$ cat src/rtl/boot_loader_pkg.sv
// Shared types for the UART boot loader: FSM states, error codes and the default image terminator.
package boot_loader_pkg;

  typedef enum logic [2:0] {
    ST_IDLE,
    ST_RECV,
    ST_CHECK,
    ST_WRITE,
    ST_DONE,
    ST_ERR
  } boot_state_e;

  typedef enum logic [1:0] {
    ERR_NONE     = 2'b00,
    ERR_FRAME    = 2'b01,
    ERR_OVERFLOW = 2'b10,
    ERR_OVERRUN  = 2'b11
  } boot_err_e;

  localparam logic [31:0] END_MARKER_DEF = 32'h0000_0FFF;

endpackage

$ cat src/rtl/boot_uart_rx.sv
// 8N1 UART receiver: synchronizes the pad, times bits from the start edge, emits one-cycle
// byte_valid or frame_err pulses.
module boot_uart_rx #(
  parameter int CLKS_PER_BIT = 87
) (
  input  logic       clk_i,
  input  logic       rst_ni,
  input  logic       rx_i,
  output logic       byte_valid_o,
  output logic [7:0] byte_data_o,
  output logic       frame_err_o
);
  localparam int CW = $clog2(CLKS_PER_BIT + 1);
  localparam logic [CW-1:0] HALF_LAST = CW'(CLKS_PER_BIT / 2 - 1);
  localparam logic [CW-1:0] BIT_LAST  = CW'(CLKS_PER_BIT - 1);

  typedef enum logic [1:0] {RX_IDLE, RX_START, RX_DATA, RX_STOP} rx_state_e;

  rx_state_e      st;
  logic           rx_q1, rx_q2, rx_q3;
  logic [CW-1:0]  cnt;
  logic [2:0]     bit_idx;
  logic [7:0]     shreg;

  always_ff @(posedge clk_i or negedge rst_ni) begin
    if (!rst_ni) begin
      rx_q1        <= 1'b1;
      rx_q2        <= 1'b1;
      rx_q3        <= 1'b1;
      st           <= RX_IDLE;
      cnt          <= '0;
      bit_idx      <= '0;
      shreg        <= '0;
      byte_valid_o <= 1'b0;
      byte_data_o  <= '0;
      frame_err_o  <= 1'b0;
    end else begin
      rx_q1        <= rx_i;
      rx_q2        <= rx_q1;
      rx_q3        <= rx_q2;
      byte_valid_o <= 1'b0;
      frame_err_o  <= 1'b0;
      case (st)
        RX_IDLE: begin
          cnt <= '0;
          if (rx_q3 && !rx_q2) st <= RX_START;
        end
        // Mid-start re-check; a high line here means the edge was a glitch.
        RX_START: begin
          if (cnt == HALF_LAST) begin
            cnt     <= '0;
            bit_idx <= '0;
            st      <= rx_q2 ? RX_IDLE : RX_DATA;
          end else cnt <= cnt + 1'b1;
        end
        RX_DATA: begin
          if (cnt == BIT_LAST) begin
            cnt     <= '0;
            shreg   <= {rx_q2, shreg[7:1]};
            bit_idx <= bit_idx + 3'd1;
            if (bit_idx == 3'd7) st <= RX_STOP;
          end else cnt <= cnt + 1'b1;
        end
        RX_STOP: begin
          if (cnt == BIT_LAST) begin
            cnt <= '0;
            st  <= RX_IDLE;
            if (rx_q2) begin
              byte_valid_o <= 1'b1;
              byte_data_o  <= shreg;
            end else frame_err_o <= 1'b1;
          end else cnt <= cnt + 1'b1;
        end
        default: st <= RX_IDLE;
      endcase
    end
  end

endmodule

$ cat src/rtl/uart_boot_loader.sv
// Boot sequencer: packs UART bytes MSB-first into words, writes them to instruction memory,
// and releases the core on the end-of-image marker.
module uart_boot_loader
  import boot_loader_pkg::*;
#(
  parameter int          CLKS_PER_BIT = 87,
  parameter int          MEM_WORDS    = 16384,
  parameter logic [31:0] BASE_ADDR    = 32'h0000_0000,
  parameter logic [31:0] END_MARKER   = END_MARKER_DEF,
  parameter int          CNT_W        = $clog2(MEM_WORDS) + 1
) (
  input  logic             clk_i,
  input  logic             rst_ni,
  input  logic             uart_rx_i,
  input  logic             boot_en_i,
  output logic             ready_o,
  output logic             mem_req_o,
  input  logic             mem_gnt_i,
  output logic             mem_we_o,
  output logic [31:0]      mem_addr_o,
  output logic [31:0]      mem_wdata_o,
  output logic [3:0]       mem_be_o,
  output logic [CNT_W-1:0] word_count_o,
  output logic             boot_done_o,
  output logic             fetch_enable_o,
  output logic             err_o,
  output logic [1:0]       err_code_o
);
  logic       byte_valid, frame_err;
  logic [7:0] byte_data;

  boot_uart_rx #(.CLKS_PER_BIT(CLKS_PER_BIT)) u_rx (
    .clk_i        (clk_i),
    .rst_ni       (rst_ni),
    .rx_i         (uart_rx_i),
    .byte_valid_o (byte_valid),
    .byte_data_o  (byte_data),
    .frame_err_o  (frame_err)
  );

  boot_state_e state;
  boot_err_e   pend_code, wr_err;
  logic        init_q, skid_vld, take;
  logic [7:0]  skid_data, take_byte;
  logic [1:0]  byte_idx;
  logic [31:0] word;

  assign mem_we_o = mem_req_o;
  assign mem_be_o = {4{mem_req_o}};

  always_comb begin
    take      = skid_vld | byte_valid;
    take_byte = skid_vld ? skid_data : byte_data;
    // Errors seen during a write are held until the grant so the request still completes.
    wr_err    = pend_code;
    if (pend_code == ERR_NONE) begin
      if (frame_err)                   wr_err = ERR_FRAME;
      else if (byte_valid && skid_vld) wr_err = ERR_OVERRUN;
    end
  end

  always_ff @(posedge clk_i or negedge rst_ni) begin
    if (!rst_ni) begin
      state          <= ST_IDLE;
      init_q         <= 1'b0;
      pend_code      <= ERR_NONE;
      skid_vld       <= 1'b0;
      skid_data      <= '0;
      byte_idx       <= '0;
      word           <= '0;
      ready_o        <= 1'b0;
      mem_req_o      <= 1'b0;
      mem_addr_o     <= BASE_ADDR;
      mem_wdata_o    <= '0;
      word_count_o   <= '0;
      boot_done_o    <= 1'b0;
      fetch_enable_o <= 1'b0;
      err_o          <= 1'b0;
      err_code_o     <= ERR_NONE;
    end else begin
      init_q <= 1'b1;
      case (state)
        ST_IDLE: if (init_q) begin
          if (boot_en_i) begin
            state   <= ST_RECV;
            ready_o <= 1'b1;
          end else begin
            state          <= ST_DONE;
            boot_done_o    <= 1'b1;
            fetch_enable_o <= 1'b1;
          end
        end
        ST_RECV: begin
          if (frame_err) begin
            state <= ST_ERR; ready_o <= 1'b0; err_o <= 1'b1; err_code_o <= ERR_FRAME;
          end else if (take) begin
            word     <= {word[23:0], take_byte};
            skid_vld <= skid_vld & byte_valid;
            if (skid_vld && byte_valid) skid_data <= byte_data;
            byte_idx <= byte_idx + 2'd1;
            if (byte_idx == 2'd3) begin
              state   <= ST_CHECK;
              ready_o <= 1'b0;
            end
          end
        end
        ST_CHECK: begin
          if (frame_err || (byte_valid && skid_vld)) begin
            state <= ST_ERR; err_o <= 1'b1;
            err_code_o <= frame_err ? ERR_FRAME : ERR_OVERRUN;
          end else begin
            if (byte_valid) begin
              skid_vld  <= 1'b1;
              skid_data <= byte_data;
            end
            if (word == END_MARKER) begin
              state <= ST_DONE; boot_done_o <= 1'b1; fetch_enable_o <= 1'b1;
            end else if (word_count_o == CNT_W'(MEM_WORDS)) begin
              state <= ST_ERR; err_o <= 1'b1; err_code_o <= ERR_OVERFLOW;
            end else begin
              state       <= ST_WRITE;
              mem_req_o   <= 1'b1;
              mem_addr_o  <= BASE_ADDR + (32'(word_count_o) << 2);
              mem_wdata_o <= word;
            end
          end
        end
        ST_WRITE: begin
          pend_code <= wr_err;
          if (byte_valid && !skid_vld) begin
            skid_vld  <= 1'b1;
            skid_data <= byte_data;
          end
          if (mem_gnt_i) begin
            mem_req_o    <= 1'b0;
            word_count_o <= word_count_o + 1'b1;
            if (wr_err != ERR_NONE) begin
              state <= ST_ERR; err_o <= 1'b1; err_code_o <= wr_err;
            end else begin
              state   <= ST_RECV;
              ready_o <= 1'b1;
            end
          end
        end
        ST_DONE, ST_ERR: ;
        default: state <= ST_ERR;
      endcase
    end
  end

endmodule
$ cat config.mk
export PLATFORM = ihp-sg13g2
export DESIGN_NAME = uart_boot_loader
export DESIGN_NICKNAME = d
export VERILOG_FILES = /design/src/rtl/boot_loader_pkg.sv /design/src/rtl/boot_uart_rx.sv /design/src/rtl/uart_boot_loader.sv
export SDC_FILE = /design/constraint.sdc
export NUM_CORES = 1
export LEC_CHECK = 0
export ABC_AREA = 1
export BUFFER_PORTS_ARGS = -buffer_cell sg13g2_buf_2
export CAP_MARGIN = 20
export CORE_AREA = 22 22 225 228
export CTS_BUF_LIST = sg13g2_buf_2
export DETAILED_ROUTE_END_ITERATION = 6
export DIE_AREA = 0 0 247 250
export PLACE_DENSITY = 0.52
export SLEW_MARGIN = 30
export SYNTH_ARGS = -nofsm -noshare
export SYNTH_HDL_FRONTEND = slang
export SYNTH_HIERARCHICAL = 1
export SYNTH_SLANG_ARGS = --single-unit
$ cat constraint.sdc
create_clock -name clk_i -period 1.9 [get_ports clk_i]
set_clock_uncertainty 0.1 [all_clocks]
set_input_delay 0.38 -clock clk_i [delete_from_list [all_inputs] [get_ports clk_i]]
set_output_delay 0.38 -clock clk_i [all_outputs]
set_load 0.05 [all_outputs]
# After elaboration in Yosys (flattened, before gate mapping)
# Cells that the tools add are included.
[op_classes]
bitwise = 7
add_sub_neg = 4
mux = 80
n_reduce_logical = 31
n_eq_ne = 39
[op_table]
columns = ["cell", "n"]
rows = [
  ["8-bit 2-to-1 mux", 7],
  ["3-bit 2-to-1 mux", 12],
  ["32-bit by 12-bit equality test with 1-bit output, second input constant", 1],
  ["1-bit 2-to-1 mux", 32],
  ["2-bit 2-to-1 mux", 16],
  ["2-bit != test, second input constant", 14],
  ["8-bit one-hot mux with 3 select lines", 1],
  ["7-bit one-hot mux with 3 select lines", 1],
  ["5-bit AND reduction", 4],
  ["15-bit by 1-bit adder with 15-bit output, second input constant", 1],
  ["15-bit equality test, second input constant", 1],
  ["3-bit one-hot mux with 5 select lines", 1],
  ["7-bit 2-to-1 mux", 2],
  ["2-bit by 1-bit != test with 1-bit output, second input constant", 7],
  ["7-bit AND reduction", 2],
  ["6-bit AND reduction", 2],
  ["3-bit equality test, second input constant", 3],
  ["1-bit one-hot mux with 3 select lines", 3],
  ["3-bit AND reduction", 3],
  ["2-bit one-hot mux with 4 select lines", 1],
  ["2-bit nonzero test", 4],
  ["7-bit by 1-bit adder with 7-bit output, second input constant", 1],
  ["7-bit by 6-bit equality test with 1-bit output, second input constant", 1],
  ["7-bit equality test, second input constant", 1],
  ["other kinds (23)", 40],
]
[word_totals]
output_inout_bits = 91
ff_bits = 150
wordCells = 186
in_bits = 5

# Logic depth before layout (Yosys ltp)
# Gate-level depths: netlist of the first run.
[depth]
ltp_word = 8
depth_mapped = 13

# Hierarchy
# The synthesis of the first run kept the hierarchy.
[by_module_without_submodules]
columns = ["module", "cells_per_inst", "seq_area_each_um2", "area_per_inst_um2", "instances"]
rows = [
  ["uart_boot_loader", 574, 5731.7, 9476.6, 1],
  ["boot_uart_rx", 154, 1616.6, 2674.4, 1],
]

# Least setup slack after synthesis of the first run
# Ideal clock, no wire load.
[synth_path]
path_kind = "reg-to-reg"
from = "register word_count_o[7]"
to = "register mem_addr_o[10]"
slack_ps = 393
path_buffers = 3
setup_time_ps = 128
arrival_time_ps = 1279
stages_incl_launch_ff = 11
cell_sequence = "dfrbpq_1 > inv_1 > nand4_1 > nor4_1 > a21oi_1 > nand3_1 > buf_2 > buf_2 > buf_2 > nand2_1 > o21ai_1"
[synth_between]
elab_chain_len = 3
[synth_rtl]
columns = ["element", "line", "text"]
rows = [
  ["start, declared", "uart_boot_loader.sv:23", "output logic [CNT_W-1:0] word_count_o,"],
  ["start signal, assigned", "uart_boot_loader.sv:136", "word_count_o <= word_count_o + 1'b1;"],
  ["15-bit equality test", "uart_boot_loader.sv:118", "end else if (word_count_o == CNT_W'(MEM_WORDS)) begin"],
  ["1-bit inverter (no source line)", "--", ""],
  ["4-bit AND reduction (no source line)", "--", ""],
  ["end signal, assigned", "uart_boot_loader.sv:123", "mem_addr_o <= BASE_ADDR + (32'(word_count_o) << 2);"],
  ["end, declared", "uart_boot_loader.sv:20", "output logic [31:0] mem_addr_o,"],
]
# Every way passes these cells.
# A chain may end at the register's enable or synchronous reset.

# Final worst setup path of the first run
[layout_path]
from = "register word_count_o[9]"
to = "register mem_addr_o[7]"
# The elaborated chain is that of the path after synthesis.

==> results of run 1 <==
## worst paths after layout
check                                 from       endpoint  slack (ps)  cells after the start
max                        word_count_o[9]  mem_addr_o[7]         280                      9
min                             u_rx/rx_q1     u_rx/rx_q2         100                      0
max reg2reg                word_count_o[9]  mem_addr_o[7]         280                      9
min reg2reg                     u_rx/rx_q1     u_rx/rx_q2         100                      0
max in group asynchronous           rst_ni       word[27]        1090                      3
min in group asynchronous           rst_ni    u_rx/cnt[1]         240                      2
## per-layer routing
metal	wire length [um]	up-vias	GRT usage, %
Metal5	0	-	0
Metal4	122	0	0
Metal3	9510	30	7.66
Metal2	12500	2240	12.1
Metal1	-	2763	-
## synth_stat cells
cell type	n	share of area, %
nand3_1	15	1.1
tielo	1	0.060
nand3b_1	1	0.10
nor2b_2	4	0.42
buf_4	6	0.72
xor2_1	1	0.12
dfrbpq_1	150	60
xnor2_1	10	1.2
nor3_1	20	1.5
nand2_2	7	0.63
inv_1	94	4.2
tiehi	1	0.060
and2_1	2	0.15
buf_1	30	1.8
nand4_1	15	1.3
nor2b_1	2	0.15
buf_16	1	0.37
inv_2	3	0.18
nand2b_1	7	0.52
a22oi_1	1	0.089
buf_8	3	0.58
mux2_1	2	0.30
nor3_2	2	0.27
nor2_2	6	0.54
nand2_1	155	9.3
o21ai_1	124	9.3
nor2_1	28	1.7
inv_4	2	0.18
a21o_1	2	0.21
buf_2	11	0.82
a21oi_1	17	1.3
nor4_1	5	0.45
## state kept, by name, summed over array words and instances, names as in the netlist, 2 cells and up
register          flops
u_rx/bit_idx          3
err_code_o            2
u_rx/byte_data_o      8
pend_code             2
u_rx/shreg            8
state                 3
mem_addr_o           15
mem_wdata_o          32
byte_idx              2
word                 32
skid_data             8
word_count_o         15
u_rx/st               2
u_rx/cnt              7
## layout by cell type (no fill, tap or decap)
cell type and count:
nor4_2 2, buf_2 135, nor2b_1 2, tiehi 1, dlygate4sd3_1 1, nand4_1 15, nand3b_1 1, buf_8 1
nor4_1 3, nand2_1 155, mux2_1 2, inv_2 3, nor2_1 28, o21ai_1 124, inv_1 104, and2_1 2
nor3_1 20, nor3_2 2, nand2b_1 7, tielo 17, buf_1 64, nand3_1 15, dfrbpq_1 150, xor2_1 1
nor2_2 6, nand2_2 7, a21o_1 2, xnor2_1 10, nor2b_2 4, buf_4 2, a21oi_1 17, a22oi_1 1
inv_4 2
## power breakdown
| part | internal, mW | switching (mW) |
|---|---|---|
| logic | 0.281 | 0.730 |
| registers | 4.56 | 0.144 |
| clock network | 0.524 | 0.773 |
| total | 5.36 | 1.65 |
## kinds of logic (layout without fill, tap and decap cells)
family	Yosys count	in the layout	synth area share, %
mux	2	2	0.299
xor+xnor	11	11	1.31
flops	150	150	60.5
simple gates	269	269	18.1
buf+inv	150	312	8.85
other cells	2	18	0.119
compound gates	144	144	10.8
## metrics by stage
step                instance area, um2  total power, mW  setup slack, ps  hold slack (ps)  util (%)
floorplan                        12300             5.47              393             83.6         -
finish                           13600             7.01              280              102      32.8
global route                     13600             7.32             58.6             41.9      32.8
CTS                              13600             7.06             91.5             86.8      32.8
global placement                 13000             5.80              166             85.7      31.5
detailed placement               13000             5.80              114             87.7      31.5
## timing repair
item,in CTS,in global routing
endpoints found under the hold margin,1,0
setup endpoints to repair,0,11
gates resized for setup,0,3
hold buffers,1,0
## area by class of cell
cell class	count	area, um2
fill	2748	27800
inverter	99	555
multi-input combinational	426	3730
tie	18	131
clock buffer	49	445
sequential	150	7350
clock inverter	10	54.4
timing repair buffer	154	1310
==> impl_metrics.toml, run 1 <==
[detailed_routing]
dr.pass1.iters = 4
via_per_inst = 5.56
wl_per_cell_um = 24.4
via_count = 5033
routed_wl_mm = 22.1
route.detailed.drc = 0
antenna_left = 0
drt-initial-drc-count = 232

[grt]
grt_pass1_vias = 5328
grt_pass1_wl_mm = 34.5
grt_max_degree = 17
grt.total_usage_pct = 4.80
antenna_found_initial = 0
overflow = 0

[worst_setup_path]
crit_slowest_cell = "dfrbpq_1"
crit_type = "flip-flop to flip-flop"
required_ps = 2110
slowest_delay_ps = 220
crit_fanout = 8
crit_path_frequent_cell = "buf_1"
start_kind = "flip-flop"
crit_family = "simple AND/OR/NAND/NOR gates"
cp_num_buf_inv = 3
crit_chain = "inv_1 > nand4_1 > nor4_2 > a21oi_1 > nand3_1 > buf_1 > buf_1 > nand2_1 > o21ai_1"
crit_path_end_kind = "flip-flop"
crit_arrival_ps = 1830

[die]
die-area_mm2 = 0.0618
die_h_um = 250
die_w_um = 247
taps = 0
start_util_pct = 29.4
fp.coreArea_mm2 = 0.0413
rows = 54
io_pins = 96

[sta]
tightestPinTransition_ps = 409
fmax_ghz = 0.617
fanout_violations = 1
setup_viol = 0
fin_crit_ps = 1620
slew_headroom_pct = 83.7
period_share_pct = 85.3
tns_ps = 0
final_hold_viol_count = 0
slew_viol_final = 0
rsz0062_at_grt = "false"

[cts]
cts_root_buf = "buf_2"
cts_tree = "done"
ctsHtreeMaxLevel = 5
cts_setup_buffers = 0
cts.sinks = 150
cts_made_buffers = 49
clk_pin_slew_worst_paths_ps = 60
clockBufferDepth = 3
clk_latency_ps = 440

[run]
cap_viol_max_count = 0

[min_path]
hold_path_class = "flip-flop to flip-flop"

[placement]
place_hpwl_mm = 17.0
dp.cells = 846
gp_congestion = 0.505
io_buffers = 78

[layout]
nNetsFinal = 903
area_growth_pct = 11.8
drive_gt1_share_pct = 18.1
insertedDiodeCount = 0
layout.cells.non_filler = 906

[synthesis]
yosysUniqueCellTypes = 32
synth_warnings = 4
yosysSeqAreaShare_pct = 60.5
synth_area_per_cell_um2 = 16.7
syn_inst = 728
synth_area_mm2 = 0.0122
yosys_register_bits = 150

[outcome]
status = "finished with violations"
violations = "fanout limit"

[pwr]
power_density_mw_per_mm2 = 516
p_leak_nw = 1780
ir_worst_vdd_mv = 18.0
(Power assumes the default switching activity.)
==> run 2, diff against run 1 <==
- CORE_AREA: 22 22 225 228 -> 22 22 223 226
- DIE_AREA: 0 0 247 250 -> 0 0 245 248
- SYNTH_HIERARCHICAL: 1 -> not set
==> run 2 against run 1 <==
Effect of this change:
- the run still ends with fanout limit unresolved
- synthesized area down 2.0%
- first-iteration DRC count shrank 20%
- sequential share of layout area up 0.66 points
- via count fell by 2.0%
- sequential cell count is the same
- non-clock buffer count down 7
- cell count decreased by 1.8%
- combinational power hardly changed
- critical path depth up 2
- routed wire length fell by 1.3%
- critical endpoint is now mem_addr_o[6]
- largest cell class unchanged
==> impl_metrics.toml, run 2 <==
[placement]
gp_congestion = 0.505
place_hpwl_mm = 16.9
io_buffers = 78
dp.cells = 830
placed_area_mm2 = 0.0129

[worst_setup_path]
required_ps = 2080
worstReg2RegEnd = "mem_addr_o[6]"
start_kind = "flip-flop"
crit_path_end_kind = "flip-flop"
crit_arrival_ps = 1890
crit_type = "flip-flop to flip-flop"
reg2reg_depth = 11
slowest_delay_ps = 210
crit_fanout = 8
startpoint = "word_count_o[0]"
rr_startpoint = "word_count_o[0]"
crit_path_frequent_cell = "nand2_1"
crit_slowest_cell = "dfrbpq_1"
r2r_slack_ps = 190
endpoint = "mem_addr_o[6]"
crit_chain = "inv_1 > nand2_1 > nor3_1 > nand4_1 > nand2_1 > inv_1 > nand3_1 > buf_1 > buf_1 > nand2_1 > o21ai_1"

[grt]
grt.total_usage_pct = 4.81
grt_max_degree = 17
grt_pass1_vias = 5212
antenna_found_initial = 0
grt_pass1_wl_mm = 34.1
overflow = 0

[synthesis]
yosys.area.top_type = "dfrbpq_1"
synth_area_per_cell_um2 = 16.6
synth_area_mm2 = 0.0119
synth.top_cell.area_share_pct = 61.7
syn_inst = 717
yosysUniqueCellTypes = 29
ys.flop_type = "dfrbpq_1"
synth_warnings = 1
yosysSeqAreaShare_pct = 61.7
synth_area_leaders = "dfrbpq_1 62%, o21ai_1 8.8%, nand2_1 8.2%, inv_1 4.8%, nor2_1 2.6%"
yosys.cell_count.top_type = "dfrbpq_1"
netlist_top_cells_count = "150 x dfrbpq_1, 135 x nand2_1, 115 x o21ai_1, 105 x inv_1, 43 x nor2_1"
yosys_register_bits = 150

[outcome]
violations = "fanout limit"
status = "finished with violations"

[cts]
cts_setup_buffers = 0
clk_latency_ps = 420
cts_tree = "done"
cts_hold_buf = 1
clk_pin_slew_worst_paths_ps = 60
cts_root_buf = "buf_2"
clockBufferDepth = 3
ctsHtreeMaxLevel = 5
post_cts_resized = 0
cts.sinks = 150
cts_made_buffers = 49

[detailed_routing]
wl_per_cell_um = 24.5
dr.pass1.iters = 4
routed_wl_mm = 21.8
antenna_left = 0
via_count = 4933
route.detailed.drc = 0
via_per_inst = 5.54
drt-initial-drc-count = 185

[sta]
setup_viol = 0
fin_crit_ps = 1710
fanout_violations = 1
fmax_ghz = 0.586
slew_headroom_pct = 86.8
slew_viol_final = 0
period_share_pct = 89.8
tns_ps = 0
rsz0062_at_grt = "false"
final_hold_viol_count = 0
tightestPinTransition_ps = 331

[layout]
nNetsFinal = 887
layout.cells.non_filler = 890
layout_common_cells = "150 x dfrbpq_1, 138 x buf_2, 135 x nand2_1, 115 x inv_1, 115 x o21ai_1"
top_regs = "mem_wdata_o (32), word (32)"
drive_gt1_share_pct = 17.3
final_common_cell = "dfrbpq_1"
insertedDiodeCount = 0
postLayoutCellArea_mm2 = 0.0134
fillCellCount = 2692
area_growth_pct = 12.7

[die]
io_pins = 96
rows = 53
die-area_mm2 = 0.0608
start_util_pct = 29.6
fp.coreArea_mm2 = 0.0402
die_h_um = 248
die_w_um = 245
taps = 0

[pwr]
ir_worst_vdd_mv = 9.55
power_density_mw_per_mm2 = 517
p_leak_nw = 1710
power_mw = 6.94

[min_path]
hold-path-cell-count = 0
hold_path_class = "flip-flop to flip-flop"

[run]
cap_viol_max_count = 0
[run 2: cell types whose count changed after synthesis, sizes merged, moves of 3 or more]
cell	change
inv	+7
nor2	+14
nand2b	-3
nand2	-23
a21oi	+8
o21ai	-9
a22oi	+3
nand3	-5
[run 2: kinds of logic (layout without fill, tap and decap cells)]
| kind of cell | Yosys count | count (layout) | share of synthesized area [%] |
|---|---|---|---|
| xor+xnor | 12 | 12 | 1.46 |
| flops | 150 | 150 | 61.7 |
| other cells | 2 | 18 | 0.122 |
| mux | 2 | 2 | 0.305 |
| buf+inv | 155 | 312 | 8.22 |
| compound gates | 148 | 148 | 11.5 |
| simple gates | 248 | 248 | 16.7 |
[run 2: how the worst min path moves through the flow]
| stage | slack (ps) | endpoint | start |
|---|---|---|---|
| floorplan | 80 | u_rx.rx_q2 | u_rx.rx_q1 |
| global route | 40 | u_rx.rx_q1 | rst_ni |
| finish | 100 | u_rx.rx_q2 | u_rx.rx_q1 |
| global placement | 80 | u_rx.rx_q2 | u_rx.rx_q1 |
| CTS | 80 | u_rx.rx_q1 | rst_ni |
| detailed placement | 80 | u_rx.rx_q2 | u_rx.rx_q1 |
[run 2: metrics by stage]
step                      setup slack (ps)  utilization [%]  hold WS [ps]
after floorplan                        407                -          83.6
after global placement                 166             32.1          84.4
after detailed placement               180             32.1          84.8
after CTS                              161             33.4          81.6
after global routing                  4.59             33.4          40.9
final                                  193             33.4           102
[run 2: where the power goes]
part	total [mW]	switching, mW	internal [mW]
registers	4.65	0.114	4.54
clock network	1.28	0.759	0.523
logic	1.00	0.728	0.273
[run 2: final cells by class]
type	count	area [um2]	share of cell area, %
sequential	150	7350	54.8
clock buffer	49	445	3.31
multi-input combinational	410	3560	26.6
timing repair buffer	147	1290	9.64
clock inverter	10	54.4	0.406
inverter	106	582	4.34
tie	18	131	0.974
[run 2: routing by layer]
metal	track usage (%)	up-vias	routed length, um
Metal1	-	2716	-
Metal2	11.6	2180	11900
Metal3	8.00	37	9710
Metal4	0	0	174
Metal5	0	-	0
[run 2: worst max-delay path, delay by kind of cell, from the launching register on]
family	cells	cell delay, ps
compound gates	1	50
flops	1	210
buf+inv	4	530
simple gates	6	670
==> run 3, diff against run 2 <==
- BUFFER_PORTS_ARGS: -buffer_cell sg13g2_buf_2 -> not set
- DONT_BUFFER_PORTS: not set -> 1
- PLACE_DENSITY: 0.52 -> 0.5
==> run 3 against run 2 <==
Effect of this change:
- the run ends with hold timing, fanout limit unresolved
- final area is 5.8% lower
- routed wire length is 1.7% lower
- sequential cell count stayed put
- critical path depth is 1 higher
- largest power group unchanged
- highest routed layer unchanged
==> impl_metrics.toml, run 3 (synthesis results as in run 2) <==
[worst_setup_path]
start_kind = "flip-flop"
worstReg2RegEnd = "word_count_o[11]"
endpoint = "word_count_o[11]"
required_ps = 2090
crit_path_end_kind = "flip-flop"
startpoint = "state[1]"
crit_fanout = 7
crit_type = "flip-flop to flip-flop"
reg2reg_depth = 12
r2r_slack_ps = 230
rr_startpoint = "state[1]"
crit_arrival_ps = 1860

[detailed_routing]
antenna_left = 0
wl_per_cell_um = 26.6
route.detailed.drc = 0
wl_metal4_um = 306
dr.pass1.iters = 4
routed_wl_mm = 21.4
wl_metal3_mm = 9.81
drt-initial-drc-count = 185
via_count = 4685
wl_metal2_mm = 11.3
via_per_inst = 5.82

[outcome]
status = "finished with violations"
violations = "hold timing, fanout limit"

[grt]
overflow = 0
grt_pass1_vias = 5037
grt_pass1_wl_mm = 33.5
antenna_found_initial = 0
grt_max_degree = 151
grt.total_usage_pct = 4.72

[die]
io_pins = 96
die_h_um = 248
die-area_mm2 = 0.0608
die_w_um = 245
start_util_pct = 29.6
fp.coreArea_mm2 = 0.0402
taps = 0
rows = 53

[sta]
fin_crit_ps = 1670
slew_viol_final = 0
tightestPinTransition_ps = 444
setup_viol = 0
tns_ps = 0
final_hold_viol_count = 5
fanout_violations = 1
setup_slack_ps = 232
slew_headroom_pct = 82.3
rsz0062_at_grt = "false"
period_share_pct = 87.8
fmax_ghz = 0.599
holdWs_ps = -5.69

[layout]
final_common_cell = "dfrbpq_1"
insertedDiodeCount = 0
layout_common_cells = "150 x dfrbpq_1, 135 x nand2_1, 115 x inv_1, 115 x o21ai_1, 53 x buf_2"
top_regs = "mem_wdata_o (32), word (32)"
drive_gt1_share_pct = 8.45
nNetsFinal = 802
area_growth_pct = 6.17

[cts]
cts_made_buffers = 49
cts_root_buf = "buf_2"
cts.sinks = 150
cts_tree = "done"
ctsHtreeMaxLevel = 5
clockBufferDepth = 3
clk_pin_slew_worst_paths_ps = 60
clk_latency_ps = 420

[min_path]
hold_path_class = "input pin to async pin"

[pwr]
power_density_mw_per_mm2 = 538
ir_worst_vdd_mv = 8.93
p_leak_nw = 1760

[placement]
io_buffers = 0
place_hpwl_mm = 15.5
gp_congestion = 0.513
dp_slack_ps = 243

[run]
cap_viol_max_count = 0
run 3: routing by layer:
layer | vias up | share of wire, % | GRT usage [%]
Metal3 | 31 | 46 | 7.86
Metal2 | 2115 | 53 | 11.4
Metal1 | 2539 | - | -
Metal4 | 0 | 1.4 | 0
Metal5 | - | 0 | 0
run 3: worst min-delay path by stage:
stage                     cells past startpoint  startpoint           to
after floorplan                               0  u_rx.rx_q1   u_rx.rx_q2
after global placement                        0  u_rx.rx_q1   u_rx.rx_q2
after detailed placement                      0  u_rx.rx_q1   u_rx.rx_q2
after CTS                                     2   mem_gnt_i     state[1]
after global routing                          3   boot_en_i     state[2]
final                                         0      rst_ni  u_rx.cnt[6]
run 3: power breakdown:
| group | switching [mW] | internal, mW | total [mW] |
|---|---|---|---|
| registers | 0.325 | 4.54 | 4.86 |
| clock network | 0.771 | 0.523 | 1.30 |
| logic | 0.458 | 0.182 | 0.641 |
run 3: what timing repair did:
item | 4_1_cts | 5_1_grt
hold buffers | 1 | 2
endpoints found under the setup margin | 0 | 1
setup buffers | 0 | 1
resized for setup | 0 | 0
hold endpoints to repair | 1 | 2
run 3: cell type report:
cell class / instances / area, um2
flip-flops and latches: 150 / 7350
fillers: 2660 / 27600
repair buffers: 62 / 515
multi-input cells: 410 / 3560
tie cells: 18 / 131
clock inverters: 10 / 54.4
inverters: 106 / 582
clock buffers: 49 / 445
run 3: metrics by stage:
| stage | utilization [%] | instances | power (mW) | area [um2] |
|---|---|---|---|---|
| 2_1_floorplan | - | 733 | 5.42 | 12000 |
| 3_3_place_gp | 30.1 | 742 | 5.59 | 12100 |
| 3_5_place_dp | 30.1 | 742 | 5.59 | 12100 |
| 4_1_cts | 31.3 | 802 | 6.84 | 12600 |
| 5_1_grt | 31.4 | 805 | 7.08 | 12600 |
| 6_report | 31.4 | 805 | 6.80 | 12600 |
run 3: worst max-delay path, cell delays in order, from the launching register on:
cell and delay [ps]:
dfrbpq_1 250, inv_4 40, nor2_2 90, nand2_2 130
nor2b_2 130, nand2_2 100, nor2_2 110, nand3_1 170
nor2_2 120, nand2_2 80, nor2_2 90, nand2_2 60
xnor2_1 90
